$ cat src/rtl/cpu_step_controller.sv
// -----------------------------------------------------------------------------
// cpu_step_controller
//
// Sequences the single-cycle MIPS core from the raw board clock. Instead of
// feeding the processor a divided fabric clock, this block issues one-cycle
// clock-enable pulses (cpu_en) on CLK_RAW. Supported behaviours:
//   - power-on reset hold (cpu_reset held for RESET_CYCLES cycles),
//   - pause, single-step on a BUTTON_STEP rising edge,
//   - free-run with one pulse every RUN_DIV cycles (BUTTON_RUN toggles),
//   - automatic halt when pc reaches HALT_PC; any button restarts the program.
//
// Optional feature macro: CPU_STEP_BREAK_ON_MEMWRITE_EN
//   When defined, a RUN pulse issued while memwrite=1 drops back to PAUSE
//   after that pulse so each store can be inspected. When undefined,
//   memwrite is ignored.
//
// Parameters:
//   RUN_DIV      CLK_RAW cycles between pulses in RUN (2 .. 2**26)
//   RESET_CYCLES cycles cpu_reset stays high after leaving reset (>= 1)
//   HALT_PC      PC value at which execution stops
//
// Ports:
//   CLK_RAW      in   board clock; everything on its rising edge
//   RESET_N      in   asynchronous active-low reset
//   BUTTON_RUN   in   debounced level; rising edge toggles RUN / PAUSE
//   BUTTON_STEP  in   debounced level; rising edge requests one step in PAUSE
//   pc           in   current processor PC
//   memwrite     in   processor memwrite of the current instruction
//   cpu_en       out  one-cycle enable; processor advances on the edge it is high
//   cpu_reset    out  active-high synchronous reset for the processor
//   mode         out  encoded state (0 RST_HOLD,1 PAUSE,2 STEP,3 RUN,4 HALT)
//   step_count   out  pulses issued since reset (wraps)
//   halted       out  high while in HALT
// -----------------------------------------------------------------------------
module cpu_step_controller #(
  parameter int unsigned RUN_DIV      = 50000000,
  parameter int unsigned RESET_CYCLES = 4,
  parameter logic [31:0] HALT_PC      = 32'h000000D0
) (
  input  logic        CLK_RAW,
  input  logic        RESET_N,
  input  logic        BUTTON_RUN,
  input  logic        BUTTON_STEP,
  input  logic [31:0] pc,
  input  logic        memwrite,
  output logic        cpu_en,
  output logic        cpu_reset,
  output logic [2:0]  mode,
  output logic [15:0] step_count,
  output logic        halted
);

  typedef enum logic [2:0] {
    ST_RST_HOLD = 3'd0,
    ST_PAUSE    = 3'd1,
    ST_STEP     = 3'd2,
    ST_RUN      = 3'd3,
    ST_HALT     = 3'd4
  } state_t;

  localparam int unsigned       HOLD_W    = (RESET_CYCLES > 1) ? $clog2(RESET_CYCLES) : 1;
  localparam logic [HOLD_W-1:0] HOLD_LAST = HOLD_W'(RESET_CYCLES - 1);
  localparam logic [25:0]       DIV_LAST  = 26'(RUN_DIV - 1);

  state_t             state_q, state_d;
  logic [HOLD_W-1:0]  hold_q, hold_d;
  logic [25:0]        div_q, div_d;
  logic [15:0]        step_count_q, step_count_d;
  logic               cpu_reset_q, cpu_reset_d;
  logic               halted_q, halted_d;

  logic               run_evt, step_evt;
  logic               at_halt, div_done, break_now;

  // ---------------------------------------------------------------------------
  // Button synchronizers: bit0/bit1 form the 2-flop synchronizer, bit2 is the
  // previous synchronized level used by the rising-edge detector.
  // ---------------------------------------------------------------------------
  logic [1:0] btn_raw;
  logic [1:0] btn_evt;
  assign btn_raw = {BUTTON_STEP, BUTTON_RUN};

  genvar gi;
  generate
    for (gi = 0; gi < 2; gi++) begin : g_btn
      logic [2:0] sync_q, sync_d;
      always_comb sync_d = {sync_q[1:0], btn_raw[gi]};
      always_ff @(posedge CLK_RAW or negedge RESET_N) begin
        if (!RESET_N) sync_q <= '0;
        else          sync_q <= sync_d;
      end
      assign btn_evt[gi] = sync_q[1] & ~sync_q[2];
    end
  endgenerate

  assign run_evt  = btn_evt[0];
  assign step_evt = btn_evt[1];
  assign at_halt  = (pc == HALT_PC);
  assign div_done = (div_q == DIV_LAST);

`ifdef CPU_STEP_BREAK_ON_MEMWRITE_EN
  assign break_now = memwrite;
`else
  // memwrite only matters for the store-break feature.
  logic unused_memwrite;
  assign unused_memwrite = memwrite;
  assign break_now       = 1'b0;
`endif

  // ---------------------------------------------------------------------------
  // State register
  // ---------------------------------------------------------------------------
  always_ff @(posedge CLK_RAW or negedge RESET_N) begin
    if (!RESET_N) state_q <= ST_RST_HOLD;
    else          state_q <= state_d;
  end

  // ---------------------------------------------------------------------------
  // Next-state logic. Halt check wins over button events so the processor is
  // never stepped past HALT_PC.
  // ---------------------------------------------------------------------------
  always_comb begin
    state_d = state_q;
    case (state_q)
      ST_RST_HOLD: if (hold_q == HOLD_LAST) state_d = ST_PAUSE;
      ST_PAUSE: begin
        if (at_halt)       state_d = ST_HALT;
        else if (run_evt)  state_d = ST_RUN;
        else if (step_evt) state_d = ST_STEP;
      end
      ST_STEP: state_d = ST_PAUSE;
      ST_RUN: begin
        if (at_halt)                    state_d = ST_HALT;
        else if (run_evt)               state_d = ST_PAUSE;
        else if (div_done && break_now) state_d = ST_PAUSE;
      end
      ST_HALT: if (run_evt || step_evt) state_d = ST_RST_HOLD;
      default: state_d = ST_RST_HOLD;
    endcase
  end

  // ---------------------------------------------------------------------------
  // Output logic. cpu_en is decoded from registered state so an asynchronous
  // reset removes it immediately; a pause request or halt on the terminal
  // count cycle suppresses the pulse.
  // ---------------------------------------------------------------------------
  always_comb begin
    cpu_en = 1'b0;
    case (state_q)
      ST_STEP: cpu_en = 1'b1;
      ST_RUN:  cpu_en = div_done && !at_halt && !run_evt;
      default: cpu_en = 1'b0;
    endcase
    cpu_reset_d = (state_d == ST_RST_HOLD);
    halted_d    = (state_d == ST_HALT);
  end

  // ---------------------------------------------------------------------------
  // Counters. Hold and divider counters only advance while staying in their
  // own state, so they are always zero on entry.
  // ---------------------------------------------------------------------------
  always_comb begin
    hold_d       = '0;
    div_d        = '0;
    step_count_d = step_count_q;
    if (state_q == ST_RST_HOLD && state_d == ST_RST_HOLD) hold_d = hold_q + 1'b1;
    if (state_q == ST_RUN && state_d == ST_RUN && !div_done) div_d = div_q + 26'd1;
    if (cpu_en) step_count_d = step_count_q + 16'd1;
  end

  always_ff @(posedge CLK_RAW or negedge RESET_N) begin
    if (!RESET_N) begin
      hold_q       <= '0;
      div_q        <= '0;
      step_count_q <= '0;
      cpu_reset_q  <= 1'b1;
      halted_q     <= 1'b0;
    end else begin
      hold_q       <= hold_d;
      div_q        <= div_d;
      step_count_q <= step_count_d;
      cpu_reset_q  <= cpu_reset_d;
      halted_q     <= halted_d;
    end
  end

  assign mode       = state_q;
  assign cpu_reset  = cpu_reset_q;
  assign halted     = halted_q;
  assign step_count = step_count_q;

endmodule
$ cat config.mk
export PLATFORM = asap7
export DESIGN_NAME = cpu_step_controller
export DESIGN_NICKNAME = d
export VERILOG_FILES = /design/src/rtl/cpu_step_controller.sv
export SDC_FILE = /design/constraint.sdc
export NUM_CORES = 1
export LEC_CHECK = 0
export BUFFER_PORTS_ARGS = -buffer_cell BUFx4_ASAP7_75t_R
export CELL_PAD_IN_SITES_DETAIL_PLACEMENT = 1
export CELL_PAD_IN_SITES_GLOBAL_PLACEMENT = 1
export CORE_MARGIN = 2
export CORE_UTILIZATION = 35
export CORNER = WC
export CTS_CLUSTER_DIAMETER = 8
export DETAILED_ROUTE_END_ITERATION = 7
export GPL_TIMING_DRIVEN = 0
export PLACE_DENSITY_LB_ADDON = 0.25
export SYNTH_ARGS = -nofsm -noshare
export SYNTH_HDL_FRONTEND = slang
export SYNTH_SLANG_ARGS = --single-unit
$ cat constraint.sdc
# times in ps, capacitances in fF
create_clock -name CLK_RAW -period 1537 [get_ports CLK_RAW]
set_input_delay 384.25 -clock CLK_RAW [delete_from_list [all_inputs] [get_ports CLK_RAW]]
set_output_delay 384.25 -clock CLK_RAW [all_outputs]
set_load 10 [all_outputs]
**After elaboration in Yosys (flattened, before gate mapping)**

Index checks and enable logic that the tools add are counted.

- $add $sub $neg: 3
- Multiply operators: 0
- Div/mod/pow operators: 0
- Order comparisons: 0
- Equality and inequality tests: 9
- Shifts and indexed selects: 0
- Muxes and demuxes: 11
- Bitwise logic cells: 4
- Reductions and logical operators: 11

Operators by type and width:

| kind | count |
|---|---|
| 32-bit by 8-bit == test with 1-bit output (second input constant) | 1 |
| 26-bit by 1-bit adder with 26-bit output (second input constant) | 1 |
| 26-bit == test (second input constant) | 1 |
| 26-bit 2-to-1 mux | 1 |
| 3-bit 2-to-1 mux | 7 |
| 16-bit by 1-bit adder with 16-bit output (second input constant) | 1 |
| 3-bit case mux with 5 select lines | 1 |
| 3-bit by 2-bit == test with 1-bit output (second input constant) | 3 |
| 3-bit == test (second input constant) | 2 |
| 3-bit zero test | 2 |
| 1-bit logical AND | 5 |
| 3-bit by 1-bit == test with 1-bit output (second input constant) | 1 |
| 1-bit zero test | 3 |
| 2-bit by 1-bit adder with 2-bit output (second input constant) | 1 |
| 1-bit AND | 2 |
| 2-bit == test (second input constant) | 1 |
| 2-bit 2-to-1 mux | 1 |
| 1-bit NOT | 2 |
| 1-bit case mux with 2 select lines | 1 |
| 1-bit logical OR | 1 |

- Register bits: 55
- Bits in latches: 0
- RAM bits: 0
- Memory bits (read-only): 0
- Bits of input ports: 37
- Output and inout bits: 22
- Logic and storage cells: 46
- Memories kept: 0

**Logic depth before layout (Yosys ltp)**

Gate-level depths: netlist of the first run.

- Depth in word-level cells: 10
- Depth in mapped cells: 9
- Mapped depth without buffers: 6

**Worst setup path before layout of the first run**

No wires, ideal clock.

- Path kind: input-to-output
- From: input port pc[1]
- To: output port cpu_en
- Arrival: 687.2 ps
- Required time: 1152.8 ps
- Path slack: 465.6 ps
- Stages on the path: 5
- Buffers on the path: 1
- Cells stage by stage: OR4x1 > OR5x1 > OR4x1 > AO31x2 > BUFx3

- Word-level cells in the longest chain between the ends: 5

Ends and longest elaborated chain:

| element | RTL line | text |
|---|---|---|
| start, declared | 44 | `input logic [31:0] pc,` |
| 32-bit by 8-bit == test with 1-bit output | 98 | `assign at_halt = (pc == HALT_PC);` |
| 1-bit zero test | 151 | `ST_RUN: cpu_en = div_done && !at_halt && !run_evt;` |
| 1-bit logical AND (2 in series) | 151 |  |
| 1-bit case mux with 2 select lines | 149 | `case (state_q)` |
| end, declared | 46 | `output logic cpu_en,` |

Every way passes these cells.

**Worst setup path after layout of the first run**

Same ends and word-level chain as after synthesis.

==> reports/metrics.yaml, run 1 <==
route:
  drc: 0
  m4WireLength_um: 36
  firstDrtPassIters: 4
  m2Wirelength_um: 308
  viasPerCell: 5.852
  vias: 2604
  dr_wl_m3_um: 349
  top_layer_used: "M5"
  wl_per_cell_um: 1.694
  wl_um: 754
  ant_nets: 0
  drtIter0Drc: 55
clock_tree:
  postCtsResizedCells: 0
  htree_levels: 2
  cts_buffers: 5
  cts_tree: "built"
  clk_pin_slew_ps: 68
  postCtsHoldBufs: 0
  cts_setup_buffers: 0
  cts_sinks: 54
  root_buffer: "BUFx2"
  insertion_delay_ps: 88
  clockBufferDepth: 2
synthesis:
  avgSynthCellArea_um2: 0.1556
  synth_cell_types: 32
  synth-main-ff-cell: "DFFASRHQNx1"
  synth-seq-cells: 54
  syn_area_um2: 39.22
  yosys_warnings: 1
  async_flop_share: 1.000
  yosysSeqAreaShare: 0.5219
  synthCells: 252
  synth_common_cells: "DFFASRHQNx1 (54), INVx1 (34), AND3x1 (25), NAND2x1 (19), XNOR2x2 (13)"
  synth_most_common_cell: "DFFASRHQNx1"
  synth.area.top_cells: "DFFASRHQNx1 (52%), AND3x1 (5.6%), XNOR2x2 (5.3%)"
  yosys.area.top_type: "DFFASRHQNx1"
  yosysTopAreaCellShare: 0.5219
floorplanning:
  pin_count: 59
  start_util: 0.3630
  die_h_um: 14.59
  core_um2: 108.0
  die_x_um: 14.59
  core.rowCount: 38
  dieArea_um2: 212.7
setup_path:
  end_kind: "output port"
  critPathKind: "input pin to output port"
  rr_startpoint: "div_q[0]$_DFF_PN0_"
  startpoint: "pc[1]"
  critPathMaxFanout: 10
  required_ps: 1153
  cp-start-kind: "input pin"
  crit_arrival_ps: 791
power_and_ir_drop:
  powerDensity_mw_per_mm2: 2023
  ir_drop_mv: 1.131
  power_leakage_nw: 511.8
timing:
  slew_headroom: 0.3711
  fmax_mhz: 851.0
  max_slew.worst_pin.slew_ps: 201.2
  setup_viol: 0
  fin_crit_sh: 0.7646
  setup_tns_ps: 0
  clock-skew-final_ps: 11.16
  finalCriticalPeriod_ps: 1175
  rsz0062_at_grt: "false"
  final_hold_viol_count: 0
  maxSlewViolCount: 0
  hold_slack_ps: 65.05
global_route:
  grt_remaining_overflow: 0
  grt_use_total: 0.04285
  grt_max_degree: 55
  grt_first_pass_wirelength_um: 1223
  grt_pass1_vias: 2541
finish:
  num_antenna_cells: 0
  utilization: 0.4645
  fin_cells: 445
  syn_to_final_growth_pct: 27.96
  layout-drive-gt1-share: 0.3523
  final_nets: 406
job:
  maxCapViolCount: 0
place:
  placed_cells: 438
  port_buffers: 57
  dp_hpwl_um: 602.6
  gp_routability_congestion: 0.5151
worst_hold_path:
  min_path_type: "register to register"
  worstHoldStart: "g_btn[1].sync_q[0]$_DFF_PN0_"
outcome:
  status: "finished, final reports clean"
where the power goes:
group / switching, mW / total, mW / internal, mW
Combinational: 0.0318 / 0.0515 / 0.0193
Clock: 0.00965 / 0.0143 / 0.00459
Sequential: 0.00430 / 0.0358 / 0.0314
placed cells by master, fill, tap and decap left out, drive strengths merged:
master and n:
BUF 74, AND5 2, OR4 14, TIEHI 54
OA211 1, NOR3 2, INV 36, AND3 30
AND4 7, OAI21 6, OA21 2, XOR2 6
OR2 12, DFFASRHQN 54, AND2 11, NOR2 4
AO31 1, NAND2 19, AOI21 3, OR5 7
AO222 1, OR3 8, AO32 1, AO21 1
XNOR2 13
cell type report:
type / count / area [um^2]
fillers: 681 / 57.85
flip-flops and latches: 54 / 20.47
multi-input cells: 151 / 16.17
repair buffers: 57 / 5.817
tie cells: 54 / 2.362
well taps: 76 / 2.216
inverters: 35 / 1.545
plain buffers: 11 / 0.9914
clock buffers: 6 / 0.5395
clock inverters: 1 / 0.07290
sequential cells by signal, summed over array words and instances (netlist names):
| signal | flops |
|---|---|
| halted | 1 |
| g_btn.sync_q | 6 |
| mode | 2 |
| hold_q | 2 |
| step_count | 16 |
| div_q | 26 |
| cpu_reset | 1 |
path summary, 6_finish.rpt:
check	end	slack, ps	depth (start not counted)
min in group asynchronous	step_count[0]$_DFFE_PN0P_	319	1
max reg2reg	div_q[25]$_DFF_PN0_	949	7
max in group asynchronous	cpu_reset$_DFF_PN1_	1121	1
max	cpu_en	362	7
min reg2reg	g_btn[1].sync_q[1]$_DFF_PN0_	65	1
min	g_btn[1].sync_q[1]$_DFF_PN0_	65	1
metal layers:
| metal | global-route usage | vias to the layer above |
|---|---|---|
| M7 | 0 | - |
| M4 | 0.01240 | 52 |
| M3 | 0.08332 | 94 |
| M2 | 0.09496 | 1439 |
| M1 | - | 1019 |
| M5 | 0.01931 | 0 |
| M6 | 0 | 0 |
kinds of logic (layout without fill, tap and decap cells):
group / after synthesis / after routing / synth area share
and+or+nand+nor: 116 / 116 / 0.2840
DFF: 54 / 54 / 0.5219
buffers and inverters: 46 / 110 / 0.06468
xor gates and xnor gates: 19 / 19 / 0.07770
AOI/OAI and AO/OA: 16 / 16 / 0.05056
other: 1 / 54 / 0.001115
stage by stage:
stage,area (um^2),setup WS (ps),total power [mW]
global route,50.18,350.9,0.1057
CTS,50.18,359.1,0.1028
global placement,49.57,357.8,0.08834
finish,50.18,361.9,0.1015
detailed placement,49.57,359.1,0.08877
floorplan,41.54,465.6,0.07502
worst max-delay path: stages:
cell and delay [ps]:
BUFx4 34, OR4x1 57, OR5x1 74, OR4x1 78, AO31x2 48, BUFx3 48, BUFx4 62
(Power assumes the default switching activity.)
==> run 2, diff against run 1 <==
Settings changed: ABC_AREA from default to 1.
Clock period 1537 ps to 1170 ps, I/O delays scaled along.
==> reports/metrics.yaml, run 2 <==
synthesis:
  synth-main-ff-cell: "DFFASRHQNx1"
  yosys.area.top_type: "DFFASRHQNx1"
  async_flop_share: 1.000
  yosysSeqAreaShare: 0.3990
  avgSynthCellArea_um2: 0.1372
  syn_area_um2: 51.31
  synth_cell_types: 30
  synth-seq-cells: 54
  yosysTopAreaCellShare: 0.3990
  yosys_warnings: 1
  synthCells: 374
  synth_common_cells: "NAND2x1 (67), DFFASRHQNx1 (54), NOR2x1 (54), INVx1 (41), NAND2x2 (26)"
  synth_most_common_cell: "NAND2x1"
  synth.area.top_cells: "DFFASRHQNx1 (40%), NAND2x1 (11%), NOR2x1 (9.2%)"
timing:
  max_slew.worst_pin.slew_ps: 200.3
  final_hold_viol_count: 0
  clock-skew-final_ps: 8.217
  setup_viol: 0
  fin_crit_sh: 0.8362
  finalCriticalPeriod_ps: 978.3
  slew_headroom: 0.3740
  rsz0062_at_grt: "false"
  setup_tns_ps: 0
  fmax_mhz: 1022
  fin_ws_ps: 191.7
  maxSlewViolCount: 0
floorplanning:
  start_util: 0.3586
  core_um2: 143.1
  pin_count: 59
  die_x_um: 16.11
  die_h_um: 16.11
  dieArea_um2: 259.4
  core.rowCount: 44
setup_path:
  critical_path_buf_inv_count: 5
  crit_arrival_ps: 686
  slowest_delay_ps: 69
  path_cells: "BUFx4 > INVx2 > NOR2x2 > NAND2x2 > NOR2x2 > NAND2x2 > OA21x2 > INVx2 > OAI21x1 > BUFx12f > BUFx4"
  slowest_stage: "OAI21x1"
  required_ps: 878
  critPathKind: "input pin to output port"
  critPathMaxFanout: 10
  crit_family: "buffers and inverters"
  end_kind: "output port"
  cp-start-kind: "input pin"
clock_tree:
  cts_sinks: 54
  postCtsHoldBufs: 0
  cts_tree: "built"
  insertion_delay_ps: 90
  cts_setup_buffers: 0
  root_buffer: "BUFx4"
  clk_pin_slew_ps: 49
  clockBufferDepth: 2
  htree_levels: 2
  postCtsResizedCells: 0
  cts_buffers: 5
route:
  wl_per_cell_um: 1.657
  ant_nets: 0
  drtIter0Drc: 82
  wl_um: 961
  viasPerCell: 5.609
  vias: 3253
  drc: 0
  firstDrtPassIters: 2
finish:
  final_nets: 528
  utilization: 0.4405
  layout_common_cells: "NAND2x1 (67), BUFx4 (62), NOR2x1 (54), DFFASRHQNx1 (54), TIEHIx1 (54)"
  largest_reg_flops: 26
  regMostFlops: "div_q"
  final_common_cell: "NAND2x1"
  syn_to_final_growth_pct: 22.82
  layout-drive-gt1-share: 0.3171
  fin_cells: 580
  num_antenna_cells: 0
global_route:
  grt_use_total: 0.04684
  grt_pass1_vias: 3404
  grt_max_degree: 55
  grt_remaining_overflow: 0
  grt_first_pass_wirelength_um: 1601
place:
  pre_cts_ws_ps: 189.1
  port_buffers: 57
  gp_routability_congestion: 0.5416
  placed_cells: 572
  dp_hpwl_um: 792.4
job:
  maxCapViolCount: 0
power_and_ir_drop:
  powerDensity_mw_per_mm2: 1819
  power_leakage_nw: 652.3
  ir_drop_mv: 0.7048
outcome:
  status: "finished, final reports clean"
worst_hold_path:
  min_path_type: "register to register"
==> run 2: cell types whose count changed after synthesis, sizes merged, moves of 7 or more <==
cell and delta:
OR2 -10, OR5 -7, OR3 -7, OR4 -12, XNOR2 -13, XOR2 +13, NAND3 +7, INV +23
NOR2 +56, NAND2 +74, AOI21 +8
==> run 2: final cells by class <==
type	instances	area, um^2
Fill cell	953	80.04
Tap cell	88	2.566
Buffer	5	0.6561
Timing Repair Buffer	57	5.817
Inverter	58	2.843
Clock buffer	5	0.5103
Clock inverter	3	0.4957
Multi-Input combinational cell	256	27.29
Sequential cell	54	20.47
Tie cell	54	2.362
==> run 2: path summary, 6_finish.rpt <==
kind,start,endpoint,slack [ps],cells past startpoint
max,pc[4],cpu_en,192,11
min,g_btn[0].sync_q[0]$_DFF_PN0_,g_btn[0].sync_q[1]$_DFF_PN0_,68,1
max reg2reg,div_q[0]$_DFF_PN0_,step_count[9]$_DFFE_PN0P_,680,10
min reg2reg,g_btn[0].sync_q[0]$_DFF_PN0_,g_btn[0].sync_q[1]$_DFF_PN0_,68,1
max in group asynchronous,RESET_N,cpu_reset$_DFF_PN1_,832,1
min in group asynchronous,RESET_N,step_count[13]$_DFFE_PN0P_,233,1
==> run 2: logic make-up (layout without fill, tap and decap cells) <==
logic type	Yosys count	count (layout)	share of synthesized area
AND/OR/NAND/NOR	208	208	0.4098
buffers and inverters	63	128	0.06820
flip-flops	54	54	0.3990
AO/OA/AOI/OAI	29	29	0.06280
XOR/XNOR	19	19	0.05939
other	1	54	0.0008525
==> run 2: metrics by stage <==
| stage | hold slack [ps] | power (mW) | instance area [um^2] |
|---|---|---|---|
| final | 68.40 | 0.1146 | 63.01 |
| after global routing | 72.13 | 0.1203 | 63.01 |
| after CTS | 69.96 | 0.1166 | 63.01 |
| after detailed placement | 70.53 | 0.09425 | 62.01 |
| after global placement | 68.17 | 0.09365 | 62.01 |
| after floorplan | 67.23 | 0.08081 | 53.63 |
==> run 2: power breakdown <==
group / leakage, nW / internal (mW) / switching, mW
logic: 535 / 0.0204 / 0.0354
clock network: 13.0 / 0.00736 / 0.0149
registers: 105 / 0.0320 / 0.00403
total: 652 / 0.0597 / 0.0542
==> run 2: metal layers <==
layer  track usage  up-vias  routed length, um
M1               -     1314                  -
M2         0.09201     1791                364
M3         0.09971       92                481
M4         0.01302       56                 38
M5         0.02271        0                 77
M6               0        0                  0
M7               0        -                  0
==> run 3, diff against run 2 <==
Settings changed: ABC_AREA 1 to 0.
Clock period 1170 ps to 810 ps, I/O delays scaled along.
==> reports/metrics.yaml, run 3 (synthesis gave the netlist of run 1 again) <==
setup_path:
  rrSetupSlack_ps: 222
  cp-start-kind: "input pin"
  crit_arrival_ps: 595
  critPathMaxFanout: 10
  required_ps: 608
  rr_startpoint: "div_q[0]$_DFF_PN0_"
  crit_path_frequent_cell: "OR4x1"
  path_cells: "BUFx4 > OR4x1 > OR5x1 > OR4x1 > AO31x2 > BUFx3 > BUFx4f"
  startpoint: "pc[1]"
  end_kind: "output port"
  slowest_stage: "OR4x1"
  critPathKind: "input pin to output port"
  slowest_delay_ps: 78
  timing.rr.end: "div_q[25]$_DFF_PN0_"
  worst-r2r-cell-count: 7
floorplanning:
  core.rowCount: 38
  die_h_um: 14.59
  pin_count: 59
  dieArea_um2: 212.7
  die_x_um: 14.59
  core_um2: 108.0
  start_util: 0.3630
finish:
  final_nets: 406
  multi_input_area_um2: 16.17
  seq_area_um2: 20.47
  layout-drive-gt1-share: 0.3523
  syn_to_final_growth_pct: 27.99
  fill_cells: 680
  stdcell_area_um2: 50.20
  fin_cells: 445
  layout_common_cells: "BUFx4 (56), DFFASRHQNx1 (54), TIEHIx1 (54)"
  regMostFlops: "div_q"
  num_antenna_cells: 0
  largest_reg_flops: 26
  final_common_cell: "BUFx4"
timing:
  clock-skew-final_ps: 11.16
  finalCriticalPeriod_ps: 797.4
  slew_headroom: 0.3711
  fin_crit_sh: 0.9845
  maxSlewViolCount: 0
  rsz0062_at_grt: "false"
  fmax_mhz: 1254
  fin_ws_ps: 12.56
  final_hold_viol_count: 0
  hold_slack_ps: 65.05
  max_slew.worst_pin.slew_ps: 201.2
  setup_viol: 0
worst_hold_path:
  min_path_type: "register to register"
  min_to: "g_btn[1].sync_q[1]$_DFF_PN0_"
  worstHoldStart: "g_btn[1].sync_q[0]$_DFF_PN0_"
  whs_path_depth: 1
place:
  gp_routability_congestion: 0.5151
  dp_hpwl_um: 602.6
  placed_cells: 438
  port_buffers: 57
  placed_area_um2: 49.57
  pre_cts_ws_ps: -4.438
global_route:
  grt_first_pass_wirelength_um: 1223
  grt_remaining_overflow: 0
  grt_pass1_vias: 2541
  grt_use_total: 0.04285
  grt_max_degree: 55
job:
  maxCapViolCount: 0
clock_tree:
  cts_tree: "built"
  insertion_delay_ps: 88
  cts_buffers: 5
  clockBufferDepth: 2
  cts_sinks: 54
  clk_pin_slew_ps: 68
  cts_setup_buffers: 0
  root_buffer: "BUFx2"
  htree_levels: 2
route:
  wl_per_cell_um: 1.694
  drtIter0Drc: 55
  wl_um: 754
  drc: 0
  firstDrtPassIters: 4
  viasPerCell: 5.852
  ant_nets: 0
  m4WireLength_um: 36
  vias: 2604
  dr_wl_m3_um: 349
  m2Wirelength_um: 308
power_and_ir_drop:
  power_leakage_nw: 512.0
  powerDensity_mw_per_mm2: 3831
  ir_drop_mv: 2.145
outcome:
  status: "finished, final reports clean"
==> run 3: cell types whose count changed in the layout (fill, tap and decap cells not counted), moves of 7 or more <==
| cell | delta |
|---|---|
| AOI21x1 | -8 |
| BUFx2 | +10 |
| INVx1 | -7 |
| INVx2 | -14 |
| NAND2x1 | -48 |
| NAND2x2 | -26 |
| NOR2x1 | -50 |
| OR3x1 | +7 |
| OR4x1 | +11 |
| OR5x1 | +7 |
| XNOR2x2 | +13 |
| XOR2x2 | -13 |
==> run 3: how the worst max path moves through the flow <==
stage	end	depth (start not counted)	slack, ps
after floorplan	cpu_en	5	102
final	cpu_en	7	13
after global placement	cpu_en	7	-6
after global routing	cpu_en	7	2
after detailed placement	cpu_en	7	-4
after CTS	cpu_en	7	10
==> run 3: area by class of cell <==
type / count / share of cell area
Buffer: 11 / 0.01975
Inverter: 35 / 0.03079
Tie cell: 54 / 0.04705
Clock buffer: 6 / 0.01075
Multi-Input combinational cell: 151 / 0.3221
Tap cell: 76 / 0.04415
Sequential cell: 54 / 0.4078
Timing Repair Buffer: 57 / 0.1162
Clock inverter: 1 / 0.001452
==> run 3: repair_timing <==
item                       4_1_cts  5_1_grt
resized for setup                1        0
setup endpoints to repair        1        0
hold buffers                     0        0
==> run 3: critical path, delay by kind of cell <==
| family | cells | cell delay, ps |
|---|---|---|
| buf+inv | 3 | 130 |
| simple gates | 3 | 210 |
| compound gates | 1 | 48 |
==> run 3: through the flow <==
stage               TNS, ps  utilization  power, mW
floorplan                 0            -     0.1420
global placement     -5.657       0.4588     0.1672
detailed placement   -4.438       0.4588     0.1680
CTS                       0       0.4646     0.1947
global route              0       0.4646     0.2003
finish                    0       0.4646     0.1923
==> run 3: routing by layer <==
layer	share of wire	GRT usage
M7	0	0
M6	0	0
M5	0.080	0.01931
M4	0.048	0.01240
M3	0.46	0.08332
M2	0.41	0.09496
==> run 3: power by group <==
group,switching [mW],total (mW),internal [mW]
Clock,0.0183,0.0270,0.00871
Combinational,0.0604,0.0974,0.0366
Sequential,0.00816,0.0679,0.0596
Total,0.0869,0.192,0.105
